`config.mk`:
```
export PLATFORM = asap7
export DESIGN_NAME = firebird7_in_gate1_tessent_tdr_w3
export DESIGN_NICKNAME = d
export VERILOG_FILES = /design/src/rtl/firebird7_in_gate1_tdr_pkg.sv /design/src/rtl/firebird7_in_gate1_tdr_sr.sv /design/src/rtl/firebird7_in_gate1_tessent_tdr_w3.sv
export SDC_FILE = /design/constraint.sdc
export NUM_CORES = 1
export LEC_CHECK = 0
export BUFFER_PORTS_ARGS = -buffer_cell BUFx2_ASAP7_75t_R
export CORE_AREA = 1.2 1.2 5.3 5.5
export CORNER = BC
export CTS_CLUSTER_DIAMETER = 50
export CTS_CLUSTER_SIZE = 24
export DETAILED_ROUTE_END_ITERATION = 10
export DIE_AREA = 0 0 6.5 6.7
export GPL_ROUTABILITY_DRIVEN = 0
export PLACE_DENSITY = 0.63
export SLEW_MARGIN = 20
export SYNTH_ARGS = -nofsm -noshare
export SYNTH_HDL_FRONTEND = slang
export SYNTH_SLANG_ARGS = --single-unit
export TNS_END_PERCENT = 50
```
`constraint.sdc`:
```
# times in ps, capacitances in fF
create_clock -name ijtag_tck -period 120 [get_ports ijtag_tck]
set_input_delay 24 -clock ijtag_tck [delete_from_list [all_inputs] [get_ports ijtag_tck]]
set_output_delay 24 -clock ijtag_tck [all_outputs]
set_load 2 [all_outputs]
```
`src/rtl/firebird7_in_gate1_tdr_pkg.sv`:
```
// Shared types and chain-geometry helpers for the gate1 IJTAG TDR.
// FIREBIRD7_IN_GATE1_TDR_PARITY_EN adds a parity bit at the top of the chain.
package firebird7_in_gate1_tdr_pkg;

    typedef enum logic [1:0] {
        TDR_IDLE,
        TDR_CAPTURE,
        TDR_SHIFT,
        TDR_UPDATE
    } tdr_op_e;

`ifdef FIREBIRD7_IN_GATE1_TDR_PARITY_EN
    localparam bit PARITY_EN = 1'b1;
`else
    localparam bit PARITY_EN = 1'b0;
`endif

    function automatic int sel_idx(input int width);
        return width;
    endfunction

    function automatic int par_idx(input int width);
        return width + 1;
    endfunction

    function automatic int chain_len(input int width);
        return PARITY_EN ? par_idx(width) + 1 : sel_idx(width) + 1;
    endfunction

endpackage

```
`src/rtl/firebird7_in_gate1_tdr_sr.sv`:
```
// Capture/shift chain of the gate1 TDR, including the capture-side parity generator
// used when FIREBIRD7_IN_GATE1_TDR_PARITY_EN is defined.
module firebird7_in_gate1_tdr_sr
    import firebird7_in_gate1_tdr_pkg::*;
#(
    parameter int WIDTH = 3
) (
    input  logic                        clk,
    input  logic                        rst,
    input  logic                        capture,
    input  logic                        shift,
    input  logic                        si,
    input  logic                        sel_bit,
    input  logic [WIDTH-1:0]            data_obs,
    output logic [chain_len(WIDTH)-1:0] sr
);

    localparam int L = chain_len(WIDTH);

    logic [WIDTH:0] payload;
    logic [L-1:0]   cap_val;

    assign payload = {sel_bit, data_obs};

    // Even parity over the payload so a captured word reloads without tripping the check.
    generate
        if (PARITY_EN) begin : g_par
            assign cap_val = {^payload, payload};
        end else begin : g_nopar
            assign cap_val = payload;
        end
    endgenerate

    always_ff @(posedge clk) begin
        if (rst) begin
            sr <= '0;
        end else if (capture) begin
            sr <= cap_val;
        end else if (shift) begin
            sr <= {si, sr[L-1:1]};
        end
    end

endmodule

```
`src/rtl/firebird7_in_gate1_tessent_tdr_w3.sv`:
```
// IJTAG TDR driving the select/override side of the firebird7 gate1 3-bit data mux.
// Optional update-parity checking is enabled by FIREBIRD7_IN_GATE1_TDR_PARITY_EN.
module firebird7_in_gate1_tessent_tdr_w3
    import firebird7_in_gate1_tdr_pkg::*;
#(
    parameter int WIDTH = 3
) (
    input  logic             ijtag_tck,
    input  logic             ijtag_reset,
    input  logic             ijtag_sel,
    input  logic             ijtag_ce,
    input  logic             ijtag_se,
    input  logic             ijtag_ue,
    input  logic             ijtag_si,
    output logic             ijtag_so,
    input  logic [WIDTH-1:0] functional_data_obs,
    output logic             ijtag_select,
    output logic [WIDTH-1:0] ijtag_data_out
`ifdef FIREBIRD7_IN_GATE1_TDR_PARITY_EN
    ,
    output logic             parity_error
`endif
);

    localparam int L   = chain_len(WIDTH);
    localparam int SEL = sel_idx(WIDTH);

    tdr_op_e        op;
    logic [L-1:0]   sr;
    logic [WIDTH:0] ur;
    logic           commit_ok;

    // One operation per edge; lower-priority enables are dropped, not queued.
    always_comb begin
        op = TDR_IDLE;
        if (ijtag_sel) begin
            if (ijtag_ce) begin
                op = TDR_CAPTURE;
            end else if (ijtag_se) begin
                op = TDR_SHIFT;
            end else if (ijtag_ue) begin
                op = TDR_UPDATE;
            end
        end
    end

    firebird7_in_gate1_tdr_sr #(
        .WIDTH(WIDTH)
    ) u_sr (
        .clk      (ijtag_tck),
        .rst      (ijtag_reset),
        .capture  (op == TDR_CAPTURE),
        .shift    (op == TDR_SHIFT),
        .si       (ijtag_si),
        .sel_bit  (ur[SEL]),
        .data_obs (functional_data_obs),
        .sr       (sr)
    );

`ifdef FIREBIRD7_IN_GATE1_TDR_PARITY_EN
    assign commit_ok = ~^sr;

    always_ff @(posedge ijtag_tck) begin
        if (ijtag_reset) begin
            parity_error <= 1'b0;
        end else if (op == TDR_UPDATE && !commit_ok) begin
            parity_error <= 1'b1;
        end
    end
`else
    assign commit_ok = 1'b1;
`endif

    always_ff @(posedge ijtag_tck) begin
        if (ijtag_reset) begin
            ur <= '0;
        end else if (op == TDR_UPDATE && commit_ok) begin
            ur <= sr[SEL:0];
        end
    end

    assign ijtag_so       = sr[0];
    assign ijtag_select   = ur[SEL];
    assign ijtag_data_out = ur[WIDTH-1:0];

endmodule

```
==> results.md, run 1 <==
* Status: complete, no violations
* DRT iter0 DRCs at 3
* Total number of vias at about 460
* Root Driver: BUFx2
* Die Width at 6.50 um
* Peak supply drop at 5510 uV
* Normalized max-slew margin at 90.2%
* Core area at 16.4 sq um
* Clock insertion delay at the later pin of the skew report at 28 ps
* GRT overflow at 0
* Yosys top cell area share at just under 40%
* Multi-input logic area at between 2 and 3 sq um
* CTS tree: built
* Full die area at ~44 sq um
* Io pins at 15
* Static leakage at 5.12 nW
* CTS Buf Count at 3
* Final hold viol count at 0
* Synth area leader: DFFHQNx1
* Post-Syn Area at approximately 6 sq um
* Final period utilization at 97.1%
* FF/Latch Area at 2.33 sq um
* Max Slew Vio Count at 0
* First-pass GRT wire length at 187 um
* Share of layout cells above drive strength 1 at 46.3%
* Final #Nets at 79
* Antenna viol nets, final at 0
* Fillers at 97
* Cts hold-fix bufs at 0
* Post-Layout Cell Count at 97
* Worst Hold Class: in -> reg
* CP Data Required Time at about 96 ps
* Minimum clock period at around 120 ps
* CP endpoint kind: primary output
* Buffers on Ports at 14
* Largest family of logic cells by synthesized area: compound AO/OA/AOI/OAI gates
* Final core utilization at 50.4%
* GRT Util Overall at 3.66%
* CTS clk-pin slew, worst paths at 11 ps
* DRT Pass-1 Iters at 2
* Post-synth net total at between 50 and 60
* Initial core utilization at between 30% and 40%
* Crit Path Max Fanout at 2
* Top-count cell post-synth: INVx1
* Die Ht at 6.70 um
* Highest clock rate at 8.59 GHz
* Synthesis-stage register bit count at 8
* Critical path arrival at 92 ps
* Synth top area cells: DFFHQNx1, OA211x2, INVx1
* Most used flip-flop cell after synthesis: DFFHQNx1
* Sequential fraction of the synthesis area at 39.1%
* Placed insts at 92
* Total Wirelength at 108 um
* Sink Count at 8
* Yosys warnings at 1
* Ant. Diodes at 0
* Top post-synthesis cells by count: INVx1, DFFHQNx1, OA211x2
* CTS HTree Levels at 1
* Vias per cell at between 4 and 5
* Dpl hpwl at 92.5 um
* Compound-gate portion of the synthesized area at a little under a third
* XOR/XNOR Fraction of Synth Area at 0%
* Clock Skew at 1.36 ps
* Adder-Cell Fraction of Synth Area at 0%
* Async SR Flop Fraction at 0%
* Worst-Margin Slew at between 30 and 40 ps
* DRC at 0
* WL per Instance at 1.11 um
* Synth Instances at 48
* Critical path class: reg -> out
* CP startpoint kind: register
* Synth cell types at 13
* # rows at 15
* PwrDens at 26500 nW/um^2
* Layout overhead on the synthesized area at 38.6%
* Pin count of the biggest net entering global routing at 7
* CTS max path bufs at 2
* Post-Syn Area per Cell at about 0.12 sq um
* Simple-gate share of the synthesized area at 18.1%
* Final setup viols at 0
* Max-cap violations at 0
* Vias in the first global route at 465
-- cell usage in the layout, fill, tap and decap left out --
cell type,count
AND2x2,1
AO21x1,4
AO22x1,3
BUFx2,16
BUFx3,3
BUFx6f,1
DFFHQNx1,8
INVx1,12
NAND2x1,3
NAND3x1,1
NOR2x1,2
OA211x2,5
OA21x2,2
OAI21x1,3
OR3x4,3
-- cell families (layout without fill, tap and decap cells) --
kind of cell | after synthesis | in the layout
flip-flops | 8 | 8
AND/OR/NAND/NOR | 10 | 10
AO/OA/AOI/OAI | 17 | 17
buffers and inverters | 13 | 32
-- layer usage --
metal | part of all wire, % | track usage (%) | wire (um)
M4 | 12 | 3.10 | 13
M7 | 0 | 0 | 0
M5 | 5.6 | 2.26 | 6
M6 | 0 | 0 | 0
M2 | 40 | 6.69 | 43
M3 | 42 | 6.25 | 45
-- worst max-delay path, cell delays in order, from the launching register on --
cell,delay (ps)
DFFHQNx1,39
INVx1,9
BUFx2,16
-- report_power, final --
part | internal, W | total, W | leakage, nW | switching (W)
sequential | 0.000107 | 0.000110 | 1.31 | 0.00000267
clock | 0.0000335 | 0.0000673 | 0.130 | 0.0000338
combinational | 0.0000223 | 0.0000420 | 3.68 | 0.0000197
total | 0.000163 | 0.000219 | 5.12 | 0.0000562
-- timing repair --
action	CTS	global route
setup buffers	1	1
endpoints found under the setup margin	1	2
gates resized for setup	0	1
-- per-stage QoR --
stage	TNS, ps	total power, W	setup WS (ps)	area, sq um	hold WS, ps
after floorplan	0	0.000140	6.75	5.96	32.0
after global placement	0	0.000153	2.58	7.86	47.7
after detailed placement	0	0.000153	1.97	7.86	46.7
after CTS	0	0.000219	2.56	8.16	17.8
after global routing	-0.287	0.000227	-0.287	8.27	17.6
final	0	0.000219	3.54	8.27	18.0
-- registers in the layout, summed over array words and instances (netlist names) --
signal / count
ur: 4
u_sr.sr: 4
-- layout make-up --
cell class	instances	area share, %
sequential	8	28.2
timing repair buffer	17	16.4
tap	30	10.6
clock buffer	3	2.65
multi-input combinational	27	35.8
inverter	12	6.35
-- path summary, 6_finish.rpt --
check | endpoint | from | cells past startpoint | slack [ps]
hold reg to reg | u_sr.sr[0]$_SDFFE_PP0P_ | u_sr.sr[0]$_SDFFE_PP0P_ | 2 | 47
setup / recovery | ijtag_select | ur[3]$_SDFFE_PP0P_ | 2 | 4
setup reg to reg | u_sr.sr[3]$_SDFFE_PP0P_ | ur[3]$_SDFFE_PP0P_ | 4 | 13
hold / removal | u_sr.sr[1]$_SDFFE_PP0P_ | ijtag_reset | 3 | 18
(Power assumes the default switching activity.)
==> run 2: changes to the inputs <==
--- a/config.mk
+++ b/config.mk
@@ -6,12 +6,12 @@
 export NUM_CORES = 1
 export LEC_CHECK = 0
 export BUFFER_PORTS_ARGS = -buffer_cell BUFx2_ASAP7_75t_R
-export CORE_AREA = 1.2 1.2 5.3 5.5
+export CORE_AREA = 1 1 5.1 5.3
 export CORNER = BC
 export CTS_CLUSTER_DIAMETER = 50
 export CTS_CLUSTER_SIZE = 24
 export DETAILED_ROUTE_END_ITERATION = 10
-export DIE_AREA = 0 0 6.5 6.7
+export DIE_AREA = 0 0 6.1 6.3
 export GPL_ROUTABILITY_DRIVEN = 0
 export PLACE_DENSITY = 0.63
 export SLEW_MARGIN = 20
==> run 2 against run 1 <==
Clock skew decreased by 0.36 ps. Global-route usage about the same. Register-to-register slack about the same. Die area decreased by 12%. Via count decreased by 0.22%. Utilization unchanged. Power decreased by 0.62%. First-iteration DRC count increased by 67%. Flip-flop and latch count unchanged. Hold slack improved by 0.65 ps. Worst setup slack improved by 0.45 ps. Largest cell class unchanged. Largest power group unchanged.
==> results.md, run 2 (same netlist as run 1, synthesis figures left out) <==
* Normalized max-slew margin at 90.6%
* Die Ht at 6.30 um
* Post-Layout Cell Count at 97
* M2 Resource Use GR at 6.79%
* Setup slack, reg-to-reg at 13 ps
* M3 Use GR at under 10%
* Clock insertion delay at the later pin of the skew report at 27 ps
* DRT Pass-1 Iters at 2
* Vias in the first global route at ~450
* Final #Nets at 79
* Antenna viol nets, final at 0
* Final WS setup at 3.98 ps
* CTS HTree Levels at 1
* Full die area at a little under 40 sq um
* Peak supply drop at 5310 uV
* Status: complete, no violations
* Io pins at 15
* Cell breakdown of the critical path: INVx1 -> BUFx2
* Final setup viols at 0
* # rows at 15
* Die Width at 6.10 um
* CP Data Required Time at 96 ps
* CP endpoint kind: primary output
* Sw Ratio at around 25%
* WL per Instance at 1.02 um
* RSZ-0062 raised after global routing: false
* Max Slew Vio Count at 0
* DRT iter0 DRCs at 5
* GRT Util Overall at under 10%
* Most common cell after layout, fill and taps aside: BUFx2
* Largest stage delay, worst path at 39 ps
* Sequential power share at 50.4%
* Static leakage at 5.16 nW
* DRC at 0
* Worst-Margin Slew at 30.2 ps
* Largest registers: u_sr.sr: 4 flops, ur: 4 flops
* Slowest cell on the critical path: DFFHQNx1
* Hold path depth at 3
* Total number of vias at 454
* GRT overflow at 0
* First-pass GRT wire length at 169 um
* Max-cap violations at 0
* R2R depth at 4
* Share of layout cells above drive strength 1 at between 40% and 50%
* Pin count of the biggest net entering global routing at 7
* Clock Skew at 1.00 ps
* Dpl hpwl at 87.1 um
* Core area at 16.4 sq um
* CTS tree: built
* Crit Path Max Fanout at 2
* Vias per cell at 4.68
* Worst Hold Class: in -> reg
* CTS Buf Count at 3
* R2R Path Start: ur[3]$_SDFFE_PP0P_
* Worst Setup EP: ijtag_so
* Cts hold-fix bufs at 0
* CTS clk-pin slew, worst paths at 11 ps
* Most frequent cells in the layout: BUFx2, INVx1, DFFHQNx1
* M4 Usage GRT at 3.10%
* FF-to-FF End: u_sr.sr[3]$_SDFFE_PP0P_
* Highest clock rate at ~8.6 GHz
* Critical path depth at 2
* Placed insts at 92
* Buffers on Ports at 14
* Critical path class: reg -> out
* CP startpoint kind: register
* Cell family with most CP delay: flip-flops
* Worst Path Buf+Inv at 2
* Worst slack, placed at 1.84 ps
* Root Driver: BUFx2
* Total Wirelength at just under 100 um
* Clock Power Share at 30.3%
* GRT busiest layer: M2
* WHS at 18.6 ps
* Psw at approximately 0.000055 W
* Crit path from: u_sr.sr[0]$_SDFFE_PP0P_
* Layout overhead on the synthesized area at 38.6%
* Sink Count at 8
* CTS max path bufs at 2
* Gate power share at 19.3%
* Post-Route Setup TNS at 0 ps
* Final hold viol count at 0
* Critical path arrival at 92 ps
* Final period utilization at 96.7%
* Ant. Diodes at 0
* Internal power at 0.000163 W
* PwrDens at 26300 nW/um^2
* Initial core utilization at 36.4%
* Minimum clock period at 116 ps
## run 2: cell counts in the layout (fill, tap and decap cells not counted)
No cell type changed its count.
## run 2: metrics by stage
stage | utilization [%] | instance area (sq um) | power [W]
final | 50.4 | 8.27 | 0.000218
after detailed placement | 47.9 | 7.86 | 0.000153
after global placement | 47.9 | 7.86 | 0.000153
after floorplan | - | 5.96 | 0.000140
after CTS | 49.8 | 8.16 | 0.000218
after global routing | 50.4 | 8.27 | 0.000225
## run 2: area by class of cell
type / count / area [sq um]
Clock buffer: 3 / 0.219
Fill cell: 100 / 8.14
Tap cell: 30 / 0.875
Multi-Input combinational cell: 27 / 2.96
Inverter: 12 / 0.525
Sequential cell: 8 / 2.33
Timing Repair Buffer: 17 / 1.36
## run 2: timing repair
item | in CTS | in global routing
endpoints found under the setup margin | 1 | 2
resized for setup | 0 | 1
setup buffers | 1 | 1
## run 2: layer usage
| layer | wire length, um | part of all wire, % | vias to the layer above |
|---|---|---|---|
| M1 | - | - | 198 |
| M2 | 37 | 37 | 228 |
| M3 | 45 | 45 | 18 |
| M4 | 12 | 12 | 10 |
| M5 | 5 | 5.1 | 0 |
| M6 | 0 | 0 | 0 |
| M7 | 0 | 0 | - |
## run 2: how the worst min path moves through the flow
| stage | start | endpoint |
|---|---|---|
| global route | ijtag_reset | u_sr.sr[2]$_SDFFE_PP0P_ |
| floorplan | ijtag_reset | u_sr.sr[0]$_SDFFE_PP0P_ |
| finish | ijtag_reset | u_sr.sr[0]$_SDFFE_PP0P_ |
| detailed placement | u_sr.sr[0]$_SDFFE_PP0P_ | u_sr.sr[0]$_SDFFE_PP0P_ |
| global placement | u_sr.sr[0]$_SDFFE_PP0P_ | u_sr.sr[0]$_SDFFE_PP0P_ |
| CTS | ijtag_reset | u_sr.sr[2]$_SDFFE_PP0P_ |
## run 2: power by group through the flow
stage,Sequential (W),Clock (W),Combinational [W]
3_5_place_dp,0.000113,0,0.0000405
4_1_cts,0.000110,0.0000670,0.0000413
3_3_place_gp,0.000113,0,0.0000403
6_report,0.000110,0.0000659,0.0000420
2_1_floorplan,0.000112,0,0.0000279
5_1_grt,0.000110,0.0000710,0.0000439
## run 2: worst min-delay path, delay by kind of cell
kind                   cells  cell delay (ps)
buffers and inverters      1               13
AOI/OAI and AO/OA          1                5
and+or+nand+nor            1               15
==> run 3: changes to the inputs <==
--- a/config.mk
+++ b/config.mk
@@ -8,6 +8,7 @@
 export BUFFER_PORTS_ARGS = -buffer_cell BUFx2_ASAP7_75t_R
 export CORE_AREA = 1 1 5.1 5.3
 export CORNER = BC
+export CTS_BUF_LIST = BUFx4_ASAP7_75t_R
 export CTS_CLUSTER_DIAMETER = 50
 export CTS_CLUSTER_SIZE = 24
 export DETAILED_ROUTE_END_ITERATION = 10
==> run 3 against run 2 <==
The run now ends with setup timing unresolved. Critical path depth is the same. Worst setup slack lost 5.4 ps. Clock skew shrank 0.44 ps. Global-route usage is essentially flat. Flip-flop and latch count is the same. Sequential share of layout area shrank 0.77 points. Sequential power is essentially flat. Largest power group unchanged. Highest routed layer unchanged.
==> results.md, run 3 (same netlist as run 1, synthesis figures left out) <==
* Status: complete, but fails checks
* Failing checks: setup timing
* Critical path class: reg -> out
* Total number of vias at 453
* Design Area, Final at 8.50 sq um
* CTS max path bufs at 2
* CTS tree: built
* Dpl hpwl at roughly 87 um
* First-pass GRT wire length at ~170 um
* Most common cell after layout, fill and taps aside: INVx1
* Max Slew Vio Count at 0
* Normalized max-slew margin at 90.5%
* Clock Skew at 0.563 ps
* CP startpoint kind: register
* Share of layout cells above drive strength 1 at about 47%
* Worst slack, placed at roughly 1.8 ps
* M4 Usage GRT at 2.98%
* CTS HTree Levels at 1
* Die Ht at between 6 and 7 um
* GRT overflow at 0
* # rows at 15
* Largest registers: u_sr.sr: 4 flops, ur: 4 flops
* Minimum clock period at between 100 and 150 ps
* CTS clk-pin slew, worst paths at 9 ps
* Antenna viol nets, final at 0
* GRT busiest layer: M2
* Vias in the first global route at 457
* Pin count of the biggest net entering global routing at 7
* Post-Layout Cell Count at 98
* Placed insts at 92
* Peak supply drop at 6120 uV
* CP endpoint kind: primary output
* Post-DP Area at 7.86 sq um
* CP Data Required Time at 96 ps
* Final #Nets at 80
* Final period utilization at 101%
* Layout overhead on the synthesized area at 42.5%
* Final hold viol count at 0
* DRT Pass-1 Iters at 2
* Max-cap violations at 0
* GRT Util Overall at 3.72%
* WL per Instance at 1.00 um
* Critical path arrival at roughly 97 ps
* Clock insertion delay at the later pin of the skew report at 34 ps
* DRT iter0 DRCs at 6
* Full die area at 38.4 sq um
* CTS Buf Count at 3
* Crit Path Max Fanout at 2
* Buffers on Ports at 14
* PwrDens at around 29000 nW/um^2
* Vias per cell at 4.62
* RSZ-0062 raised after global routing: true
* Most frequent cells in the layout: INVx1, BUFx2, BUFx3, DFFHQNx1, OA211x2
* Final setup viols at 2
* Total Wirelength at 98 um
* M3 Use GR at 6.18%
* M2 Resource Use GR at 7.10%
* Io pins at 15
* DRC at 0
* Root Driver: BUFx4
* Sink Count at 8
* Core area at 16.4 sq um
* Highest clock rate at 8.24 GHz
* Fillers at 97
* Final WS setup at -1.43 ps
* Cts hold-fix bufs at 0
* Worst-Margin Slew at 30.3 ps
* Initial core utilization at between 30% and 40%
* WHS at 12.0 ps
* Static leakage at 5.48 nW
* Die Width at 6.10 um
* Ant. Diodes at 0
* Worst Hold Class: in -> reg
## run 3: cell types whose count changed in the layout (fill, tap and decap cells not counted), sizes merged
cell	before	now
BUF	20	21
## run 3: cell type report
type	count	area, sq um	area share, %
clock buffer	3	0.306	3.60
inverter	12	0.525	6.17
multi-input combinational	27	2.96	34.8
sequential	8	2.33	27.4
tap	30	0.875	10.3
timing repair buffer	18	1.50	17.7
## run 3: repair_timing
item	4_1_cts	5_1_grt
gates resized for setup	2	3
endpoints found under the hold margin	0	0
endpoints found under the setup margin	2	5
setup buffers	3	0
## run 3: final timing paths
check | start | to | slack, ps | cells after the start
worst min register to register | u_sr.sr[1]$_SDFFE_PP0P_ | u_sr.sr[1]$_SDFFE_PP0P_ | 49 | 2
worst max-delay path | u_sr.sr[0]$_SDFFE_PP0P_ | ijtag_so | -1 | 2
worst max register to register | ur[3]$_SDFFE_PP0P_ | u_sr.sr[3]$_SDFFE_PP0P_ | 13 | 4
worst min-delay path | ijtag_reset | u_sr.sr[0]$_SDFFE_PP0P_ | 12 | 3
## run 3: per-stage QoR
step / TNS (ps) / total power (W) / util (%)
3_5_place_dp: 0 / 0.000153 / 47.9
3_3_place_gp: 0 / 0.000153 / 47.9
5_1_grt: -9.08 / 0.000253 / 51.8
6_report: -2.73 / 0.000245 / 51.8
2_1_floorplan: 0 / 0.000140 / -
4_1_cts: -3.77 / 0.000246 / 51.6
## run 3: power breakdown
part,total [W],switching (W),internal (W),leakage (nW)
Combinational,0.0000434,0.0000198,0.0000236,3.94
Sequential,0.000110,0.00000268,0.000107,1.31
Clock,0.0000917,0.0000322,0.0000594,0.228
## run 3: critical path: stages (launching register included)
cell	delay [ps]
DFFHQNx1	39
INVx1	10
BUFx3	15
## run 3: routing by layer
| metal | vias to the layer above | routed length [um] |
|---|---|---|
| M1 | 200 | - |
| M2 | 223 | 37 |
| M3 | 20 | 44 |
| M4 | 10 | 11 |
| M5 | 0 | 5 |
| M6 | 0 | 0 |
| M7 | - | 0 |
